## config.mk

```make
export PLATFORM = asap7
export DESIGN_NAME = bfly_r2_pipe
export DESIGN_NICKNAME = d
export VERILOG_FILES = /design/src/rtl/bfly_r2_pipe_pkg.sv /design/src/rtl/bfly_r2_pipe_twiddle_rom.sv /design/src/rtl/bfly_r2_pipe.sv
export SDC_FILE = /design/constraint.sdc
export NUM_CORES = 2
export LEC_CHECK = 0
export BUFFER_PORTS_ARGS = -buffer_cell BUFx2_ASAP7_75t_R
export CAP_MARGIN = 0
export CORE_ASPECT_RATIO = 0.5
export CORE_MARGIN = 2
export CORE_UTILIZATION = 65
export CORNER = BC
export DETAILED_ROUTE_END_ITERATION = 8
export PLACE_DENSITY = 0.85
export SYNTH_ARGS = -nofsm -noshare
export SYNTH_HDL_FRONTEND = slang
export SYNTH_SLANG_ARGS = --single-unit
```

## constraint.sdc

```tcl
# times in ps, capacitances in fF
create_clock -name clk -period 960 [get_ports clk]
set_input_delay 48 -clock clk [delete_from_list [all_inputs] [get_ports clk]]
set_output_delay 48 -clock clk [all_outputs]
set_load 0.5 [all_outputs]
```

## src/rtl/bfly_r2_pipe_pkg.sv

```systemverilog
// Shared constants and elaboration-time twiddle math for the radix-2 butterfly.
// Twiddles are Q1.(TW_W-1) with +1.0 encoded as 2^(TW_W-1)-1; angles are Q28 fixed point.
package bfly_r2_pipe_pkg;

  localparam int DEF_DATA_W    = 16;
  localparam int DEF_TW_W      = 16;
  localparam int DEF_TW_ADDR_W = 4;
  localparam int DEF_TAG_W     = 8;
  localparam int BFLY_LAT      = 4;

  localparam int     ANG_FRAC = 28;
  localparam longint PI_Q28   = 64'sd843314857;

  // Taylor series in Q28, odd=1 gives sin(x), odd=0 gives cos(x); accurate for |x| <= pi.
  function automatic longint taylor_q28(input longint x, input logic odd);
    longint term;
    longint sum;
    term = odd ? x : (longint'(1) <<< ANG_FRAC);
    sum  = term;
    for (int i = 1; i <= 12; i++) begin
      term = (term * x) >>> ANG_FRAC;
      term = (term * x) >>> ANG_FRAC;
      term = -term / (odd ? longint'((2*i) * (2*i+1)) : longint'((2*i-1) * (2*i)));
      sum  = sum + term;
    end
    return sum;
  endfunction

  // Round-half-away-from-zero of a Q28 value scaled by 2^(tw_w-1)-1.
  function automatic longint tw_quant(input longint v, input int tw_w);
    longint m;
    longint p;
    longint half;
    m    = (longint'(1) <<< (tw_w - 1)) - 1;
    p    = v * m;
    half = longint'(1) <<< (ANG_FRAC - 1);
    if (p >= 0) return (p + half) >>> ANG_FRAC;
    else        return -((-p + half) >>> ANG_FRAC);
  endfunction

endpackage

```

## src/rtl/bfly_r2_pipe_twiddle_rom.sv

```systemverilog
// Registered twiddle lookup: wr = cos(2*pi*k/N), wi = -sin(2*pi*k/N), wi negated for inverse.
// Table holds N/2 entries built at elaboration; k wraps naturally by its width.
module bfly_twiddle_rom
  import bfly_r2_pipe_pkg::*;
#(
  parameter int TW_ADDR_W = DEF_TW_ADDR_W,
  parameter int TW_W      = DEF_TW_W
) (
  input  logic                        clk,
  input  logic                        en,
  input  logic [TW_ADDR_W-1:0]        k,
  input  logic                        inv,
  output logic signed [TW_W-1:0]      wr,
  output logic signed [TW_W-1:0]      wi
);

  localparam int DEPTH = 1 << TW_ADDR_W;

  logic signed [TW_W-1:0] cos_tab  [DEPTH];
  logic signed [TW_W-1:0] nsin_tab [DEPTH];

  for (genvar g = 0; g < DEPTH; g++) begin : g_tab
    localparam longint THETA = (PI_Q28 * longint'(g)) >>> TW_ADDR_W;
    localparam logic signed [TW_W-1:0] CV = TW_W'(tw_quant(taylor_q28(THETA, 1'b0), TW_W));
    localparam logic signed [TW_W-1:0] SV = TW_W'(-tw_quant(taylor_q28(THETA, 1'b1), TW_W));
    assign cos_tab[g]  = CV;
    assign nsin_tab[g] = SV;
  end

  always_ff @(posedge clk) begin
    if (en) begin
      wr <= cos_tab[k];
      wi <= inv ? -nsin_tab[k] : nsin_tab[k];
    end
  end

endmodule

```

## src/rtl/bfly_r2_pipe.sv

```systemverilog
// Fully pipelined radix-2 DIT butterfly, X = A + B*W, Y = A - B*W, 4-cycle latency, global stall.
// Define BFLY_SAT_EN to saturate the final reduction to DATA_W instead of wrapping.
module bfly_r2_pipe
  import bfly_r2_pipe_pkg::*;
#(
  parameter int DATA_W    = DEF_DATA_W,
  parameter int TW_W      = DEF_TW_W,
  parameter int TW_ADDR_W = DEF_TW_ADDR_W,
  parameter int TAG_W     = DEF_TAG_W
) (
  input  logic                      clk,
  input  logic                      rst,
  input  logic                      i_valid,
  output logic                      i_ready,
  input  logic signed [DATA_W-1:0]  i_ar,
  input  logic signed [DATA_W-1:0]  i_ai,
  input  logic signed [DATA_W-1:0]  i_br,
  input  logic signed [DATA_W-1:0]  i_bi,
  input  logic [TW_ADDR_W-1:0]      i_k,
  input  logic                      i_inv,
  input  logic                      i_scale,
  input  logic [TAG_W-1:0]          i_tag,
  output logic                      o_valid,
  input  logic                      o_ready,
  output logic signed [DATA_W-1:0]  o_xr,
  output logic signed [DATA_W-1:0]  o_xi,
  output logic signed [DATA_W-1:0]  o_yr,
  output logic signed [DATA_W-1:0]  o_yi,
  output logic [TAG_W-1:0]          o_tag
);

  localparam int PW = DATA_W + TW_W;
  localparam int EW = DATA_W + 2;

  function automatic logic signed [EW-1:0] rnd(input logic signed [PW:0] v);
    logic signed [PW:0] t;
    t = v + ((PW+1)'(1) <<< (TW_W - 2));
    return EW'(t >>> (TW_W - 1));
  endfunction

`ifdef BFLY_SAT_EN
  localparam logic signed [EW-1:0] SAT_HI = EW'((longint'(1) <<< (DATA_W - 1)) - 1);
  localparam logic signed [EW-1:0] SAT_LO = -SAT_HI - EW'(1);

  function automatic logic signed [DATA_W-1:0] reduce(input logic signed [EW-1:0] v);
    if (v > SAT_HI)      return DATA_W'(SAT_HI);
    else if (v < SAT_LO) return DATA_W'(SAT_LO);
    else                 return DATA_W'(v);
  endfunction
`else
  function automatic logic signed [DATA_W-1:0] reduce(input logic signed [EW-1:0] v);
    return DATA_W'(v);
  endfunction
`endif

  function automatic logic signed [DATA_W-1:0] out_fmt(input logic signed [EW-1:0] v,
                                                       input logic s);
    logic signed [EW-1:0] t;
    t = v;
    if (s) begin
      t = v + EW'(1);
      t = t >>> 1;
    end
    return reduce(t);
  endfunction

  logic adv;
  assign adv     = ~o_valid | o_ready;
  assign i_ready = adv;

  // S0: operand capture and registered twiddle read
  logic                     vld_p0, scale_p0;
  logic signed [DATA_W-1:0] ar_p0, ai_p0, br_p0, bi_p0;
  logic signed [TW_W-1:0]   wr_p0, wi_p0;
  logic [TAG_W-1:0]         tag_p0;

  always_ff @(posedge clk) begin
    if (rst)      vld_p0 <= 1'b0;
    else if (adv) vld_p0 <= i_valid;
  end

  always_ff @(posedge clk) begin
    if (adv) begin
      ar_p0    <= i_ar;
      ai_p0    <= i_ai;
      br_p0    <= i_br;
      bi_p0    <= i_bi;
      scale_p0 <= i_scale;
      tag_p0   <= i_tag;
    end
  end

  bfly_twiddle_rom #(.TW_ADDR_W(TW_ADDR_W), .TW_W(TW_W)) u_rom (
    .clk (clk),
    .en  (adv),
    .k   (i_k),
    .inv (i_inv),
    .wr  (wr_p0),
    .wi  (wi_p0)
  );

  // S1: four full-width products
  logic                     vld_p1, scale_p1;
  logic signed [DATA_W-1:0] ar_p1, ai_p1;
  logic signed [PW-1:0]     mrr_p1, mii_p1, mri_p1, mir_p1;
  logic [TAG_W-1:0]         tag_p1;

  always_ff @(posedge clk) begin
    if (rst)      vld_p1 <= 1'b0;
    else if (adv) vld_p1 <= vld_p0;
  end

  always_ff @(posedge clk) begin
    if (adv) begin
      mrr_p1   <= PW'(br_p0) * PW'(wr_p0);
      mii_p1   <= PW'(bi_p0) * PW'(wi_p0);
      mri_p1   <= PW'(br_p0) * PW'(wi_p0);
      mir_p1   <= PW'(bi_p0) * PW'(wr_p0);
      ar_p1    <= ar_p0;
      ai_p1    <= ai_p0;
      scale_p1 <= scale_p0;
      tag_p1   <= tag_p0;
    end
  end

  // S2: complex product combine and round back to DATA_W+2
  logic                     vld_p2, scale_p2;
  logic signed [DATA_W-1:0] ar_p2, ai_p2;
  logic signed [EW-1:0]     pr_p2, pi_p2;
  logic [TAG_W-1:0]         tag_p2;

  always_ff @(posedge clk) begin
    if (rst)      vld_p2 <= 1'b0;
    else if (adv) vld_p2 <= vld_p1;
  end

  always_ff @(posedge clk) begin
    if (adv) begin
      pr_p2    <= rnd((PW+1)'(mrr_p1) - (PW+1)'(mii_p1));
      pi_p2    <= rnd((PW+1)'(mri_p1) + (PW+1)'(mir_p1));
      ar_p2    <= ar_p1;
      ai_p2    <= ai_p1;
      scale_p2 <= scale_p1;
      tag_p2   <= tag_p1;
    end
  end

  // S3: add/subtract, optional halving, reduction to output width
  logic signed [EW-1:0] xr_s, xi_s, yr_s, yi_s;

  always_comb begin
    xr_s = EW'(ar_p2) + pr_p2;
    xi_s = EW'(ai_p2) + pi_p2;
    yr_s = EW'(ar_p2) - pr_p2;
    yi_s = EW'(ai_p2) - pi_p2;
  end

  always_ff @(posedge clk) begin
    if (rst) begin
      o_valid <= 1'b0;
      o_xr    <= '0;
      o_xi    <= '0;
      o_yr    <= '0;
      o_yi    <= '0;
      o_tag   <= '0;
    end else if (adv) begin
      o_valid <= vld_p2;
      if (vld_p2) begin
        o_xr  <= out_fmt(xr_s, scale_p2);
        o_xi  <= out_fmt(xi_s, scale_p2);
        o_yr  <= out_fmt(yr_s, scale_p2);
        o_yi  <= out_fmt(yi_s, scale_p2);
        o_tag <= tag_p2;
      end
    end
  end

endmodule

```

=== After elaboration in Yosys (flattened, before gate mapping) ===
Memories as Yosys holds them, arrays and structs flattened. A register that Yosys moved wholly into a read port is not among the register bits.
Cells that the tools add are included.

* $add $sub $neg: 13
* $mul: 4
* Order comparisons: 1
* Multiplexer cells: 7
* Bitwise operators: 3
* Reduce and logical (&&, ||, !) cells: 1

{| class="wikitable"
|+ Operators by type and width
! kind !! count
|-
| $mul A16 B16 Y32 || 4
|-
| $mux W16 || 7
|-
| $add A17 B2 Y17 const B || 4
|-
| $add A32 B16 Y32 const B || 2
|-
| $add A16 B17 Y17 || 2
|-
| $sub A16 B17 Y17 || 2
|-
| $add A32 B32 Y32 || 1
|-
| $sub A32 B32 Y32 || 1
|-
| $neg A16 Y16 || 1
|-
| $ge A5 B5 Y1 const B || 1
|-
| $not A4 Y5 || 1
|-
| $reduce_and A2 Y1 || 1
|-
| $not A1 Y1 || 1
|-
| $or A1 B1 Y1 || 1
|}

* Flip-flop bits (word level): 409
* ROM bits: 512
* Input bits: 82
* Output and inout bits: 74
* Word-level logic and storage cells: 61
* Memories: 2

{| class="wikitable"
|+ Memories
! name !! depth !! width !! rd ports !! clocked after Yosys merged registers in !! wr ports !! RTL line !! source
|-
| (name not given) || 16 || 16 || 1 || 0 || 0 || bfly_r2_pipe_twiddle_rom.sv:33 || <nowiki>wi <= inv ? -nsin_tab[k] : nsin_tab[k];</nowiki>
|-
| (name not given) || 16 || 16 || 1 || 1 || 0 || bfly_r2_pipe_twiddle_rom.sv:32 || <nowiki>wr <= cos_tab[k];</nowiki>
|}

=== Longest topological paths before layout ===
* Word-level depth: 6
* Depth in mapped cells: 33
* Mapped depth without buffers: 28

=== By module ===
Synthesis repeated with hierarchy kept, for this count alone.

* Cell total of the unflattened synthesis: 8073
* Area total of the unflattened synthesis: 913.539 um2

{| class="wikitable"
|+ Modules (own cells, without submodules)
! module !! times used !! cells each !! area an instance (um2) !! sequential area each (um2)
|-
| bfly_r2_pipe || 1 || 7771 || 877.658 || 114.599
|-
| bfly_twiddle_rom || 1 || 302 || 35.881 || 9.331
|}

=== Worst setup path before layout ===
OpenSTA, ideal clock, no wires.

* Path type: flip-flop to flip-flop
* From: register br_p0[1]
* To: register mri_p1[28]
* Library setup time: 15.1 ps
* Arrival time: 759.5 ps
* Required time: 944.9 ps
* Slack: 185.4 ps
* Stages on the path, launching flop included: 28
* Buffers on the path: 4
* Clock period less this slack: 774.6 ps
* Path through: DFFHQNx1 > BUFx2 > BUFx2 > BUFx2 > BUFx2 > NOR2x1 > FAx1 > INVx1 > FAx1 > NOR3x2 > FAx1 > XOR2x2 > FAx1 > INVx1 > FAx1 > MAJx2 > MAJx2 > OA21x2 > OA31x2 > OA211x2 > OA211x2 > OR2x2 > OA211x2 > AO221x1 > AO21x1 > AND2x2 > XNOR2x2 > OA21x2

* Cells in the longest elaborated chain, start to end: 1

{| class="wikitable"
|+ Ends and longest elaborated chain
! what !! RTL line !! source
|-
| start: declaration || bfly_r2_pipe.sv:73 || <nowiki>logic signed [DATA_W-1:0] ar_p0, ai_p0, br_p0, bi_p0;</nowiki>
|-
| start signal: assignment || bfly_r2_pipe.sv:86 || <nowiki>br_p0 <= i_br;</nowiki>
|-
| $mul A16 B16 Y32 || bfly_r2_pipe.sv:117 || <nowiki>mri_p1 <= PW'(br_p0) * PW'(wi_p0);</nowiki>
|-
| end signal: assignment || bfly_r2_pipe.sv:117 ||
|-
| end: declaration || bfly_r2_pipe.sv:105 || <nowiki>logic signed [PW-1:0] mrr_p1, mii_p1, mri_p1, mir_p1;</nowiki>
|}

No other way between the ends.
A chain may end at the register's enable or synchronous reset.

=== Worst setup path after layout ===
* From: register u_rom.wi[1]
* To: register mii_p1[30]

* Cells in the longest elaborated chain, start to end: 1

{| class="wikitable"
|+ Ends and longest elaborated chain
! what !! RTL line !! source
|-
| start: declaration || bfly_r2_pipe_twiddle_rom.sv:14 || <nowiki>output logic signed [TW_W-1:0] wi</nowiki>
|-
| start signal: assignment || bfly_r2_pipe_twiddle_rom.sv:33 ||
|-
| $mul A16 B16 Y32 || bfly_r2_pipe.sv:116 || <nowiki>mii_p1 <= PW'(bi_p0) * PW'(wi_p0);</nowiki>
|-
| end signal: assignment || bfly_r2_pipe.sv:116 ||
|-
| end: declaration || bfly_r2_pipe.sv:105 ||
|}

No other way between the ends.

==> results.ini <==
[synth]
synth_seq_area_share=0.137
yosys.area_share.simple=0.227
share_of_the_synthesized_area_in_compound_gates_ao_oa_aoi_oai=0.136
synth_comb_area_leader=adder cells
post_synthesis_cell_count=8017
netlist_area_sq_um=907
async_set_or_reset_register_ratio_after_synthesis=0
parity_gate_share_of_the_synthesized_area_counting_xor_and_xnor_cells=0.134
synthesis.yosys.warnings=1
synth_fa_ha_area_frac=0.245
synth-seq-cells=425
netlist-cell-type-count=55
syn-mean-instance-area_sq_um=0.113
synth_area_leaders=FAx1 21%, DFFHQNx1 14%, NOR2x1 11%
synth_top_flop_cell=DFFHQNx1
synth_largest_area_cell=FAx1
post-synth-top-area-fraction=0.214
syn_nets=9050

[min_path]
whs_endpoint=br_p0[2]$_DFFE_PP_
min_path_type=in -> reg
holdPathStages=4
hp-start=i_br[2]

[floorplan]
floorplan.die.width_um=56.8
pin_count=156
die_footprint_sq_mm=0.00173
initial_utilization=0.656
placement_rows=97
core-area_sq_mm=0.00138
die-height_um=30.4

[cts]
cts_sinks=425
cts.clk_slew.worst_paths_ps=16
cts-root-buf=BUFx16f
cts.htree.levels=1
cts_max_path_buffers=3
cts_tree=done
clock_latency_ps=78
numCtsBuffers=23

[timing]
tns_ps=0
report.final.hold_viol_count=0
final_min_period_over_clock_period=0.834
fin_worst_skew_ps=13.6
slew_headroom=0.233
final_setup_violating_endpoints=0
finalCriticalPeriod_ps=801
worstMarginPinSlew_ps=245
finalMaxSlewViolations=0
maximum_achievable_frequency_mhz=1250
rsz0062_at_grt=false

[finish]
final-seq-area_sq_um=124
fill_cell_total_of_the_finished_layout=6672
post_route_cells_drive_above_1_share=0.312
multi_input_comb_area_sq_um=673
areaGrowthSynthToFinish_pct=2.64
diodes=0
nets=9052
final_common_cell=INVx1
final_cell_mix=1741 x INVx1, 1146 x NOR2x1, 951 x FAx1, 435 x XNOR2x2, 427 x AO21x1

[routing]
routedWlPerCell_um=2.36
routed-via-count=62500
drt_total_wl_um=19700
drt_iter0_markers=1627
drt_pass1_iterations=5
drc=0
drt-vias-per-instance=7.50
antenna_violating_nets_post_route=0

[global_routing]
grt_use_total=0.137
global_route.usage.m2=0.308
grt_first_pass_wirelength_um=30900
largest_net_degree_at_the_start_of_global_routing=80
m3_usage=0.268
grt_pass1_vias=58700
highest_utilization_routing_layer_at_the_global_route_stage=M2
remaining_overflow_grt=0
groute.layer.m4.usage=0.0802

[job]
maxCapViolations=0

[place]
dp_hpwl_um=15900
gp_congestion=0.639
placement.io_buffers=155

[setup_path]
rr_endpoint=mii_p1[30]$_DFFE_PP_
crit_fanout=21
crit_path_largest_cell_delay_ps=120
worstPathArrival_ps=873
required_ps=1032
worst-r2r-cell-count=20
startpoint_type=flip-flop
cp_slowest_cell=FAx1
critical_path.top_delay_family=adder cells
cp-end-kind=flip-flop
timing_worst_setup_path_type=reg -> reg
crit_buf_inv=1
crit_path_cell_trace=NOR2x1, FAx1, XOR2x2, AND3x1, FAx1, INVx1, AND3x1, FAx1, OA21x2, OA21x2, AO21x1, AO211x2, OA211x2, OR2x2, OA21x2, OR4x1, OA211x2, OA21x2, XNOR2x1, OA21x2
crit-reg2reg-launch=u_rom.wi[1]$_DFFE_PP_
dominant_cell_type_by_count_on_the_critical_path=OA21x2
internal_reg_to_reg_setup_slack_ps=159

[outcome]
status=finished clean

-- worst reg2reg max path: stages, from the launching register on --
cell and delay [ps]:
DFFHQNx1 105, NOR2x1 39, FAx1 120, XOR2x2 48, AND3x1 27, FAx1 67
INVx1 25, AND3x1 25, FAx1 84, OA21x2 30, OA21x2 17, AO21x1 22
AO211x2 21, OA211x2 26, OR2x2 19, OA21x2 21, OR4x1 28, OA211x2 28
OA21x2 19, XNOR2x1 14, OA21x2 17
-- metal layers --
layer / up-vias / wire length, um
M1: 22100 / -
M2: 34700 / 5860
M3: 5181 / 9230
M4: 412 / 4190
M5: 24 / 369
M6: 0 / 20
M7: - / 0
-- flip-flops by register name, summed over array words and instances, names as in the netlist, 17 cells and up --
register and flops:
mii_p1 32, mir_p1 32, mri_p1 32, mrr_p1 32, pi_p2 17, pr_p2 17
-- logic make-up after synthesis --
group,Yosys count
simple gates,2328
buf+inv,2194
fa+ha+maj,1166
compound gates,1146
xor+xnor,758
flops,425
-- worst max-delay path by stage --
stage                                from              endpoint  slack, ps  depth (start not counted)
finish              u_rom.wi[1]$_DFFE_PP_  mii_p1[30]$_DFFE_PP_        159                         20
global route        u_rom.wi[1]$_DFFE_PP_  mii_p1[30]$_DFFE_PP_        133                         20
CTS                 u_rom.wi[1]$_DFFE_PP_  mii_p1[30]$_DFFE_PP_        170                         20
detailed placement  u_rom.wi[1]$_DFFE_PP_  mii_p1[30]$_DFFE_PP_        164                         20
global placement    u_rom.wi[1]$_DFFE_PP_  mii_p1[30]$_DFFE_PP_        175                         20
floorplan              br_p0[1]$_DFFE_PP_  mri_p1[28]$_DFFE_PP_        185                         27
-- area by class of cell --
class / count / share of cell area
inverter: 1744 / 0.0820
clock buffer: 29 / 0.0123
tap: 293 / 0.00918
multi-input combinational: 5398 / 0.723
timing repair buffer: 427 / 0.0363
sequential: 425 / 0.133
clock inverter: 13 / 0.00374
-- cells in the mapped netlist (13+ instances only) --
cell type,count
INVx1,1742
NOR2x1,1148
FAx1,951
XNOR2x2,435
BUFx2,433
AO21x1,427
DFFHQNx1,425
AND2x2,356
XOR2x2,316
OA21x2,271
OR2x2,268
MAJx2,215
NAND2x1,208
OR3x1,154
AOI21x1,130
OA211x2,118
AND3x1,98
OAI21x1,51
AO221x1,40
OR4x1,35
AND4x1,24
OA22x2,18
AO22x1,15
AOI211x1,15
AO32x1,13
-- metrics by stage --
step | instances | hold WS (ps) | setup slack (ps) | utilization | instance area, sq um
after floorplan | 8017 | 33.2 | 185 | - | 907
after global placement | 8116 | 34.5 | 175 | 0.654 | 904
after detailed placement | 8116 | 34.7 | 164 | 0.654 | 904
after CTS | 8329 | 0.116 | 170 | 0.674 | 931
after global routing | 8329 | 4.74 | 133 | 0.674 | 931
final | 8329 | 8.90 | 159 | 0.674 | 931
-- repair_timing --
action / 4_1_cts / 5_1_grt
setup buffers: 0 / 0
gates resized for setup: 0 / 0
hold buffers: 171 / 0
endpoints found under the setup margin: 0 / 0
endpoints found under the hold margin: 76 / 0
Power is left out: the tool's default activity adds up to more than one toggle a clock period on the data nets, which glitch-free logic cannot reach.
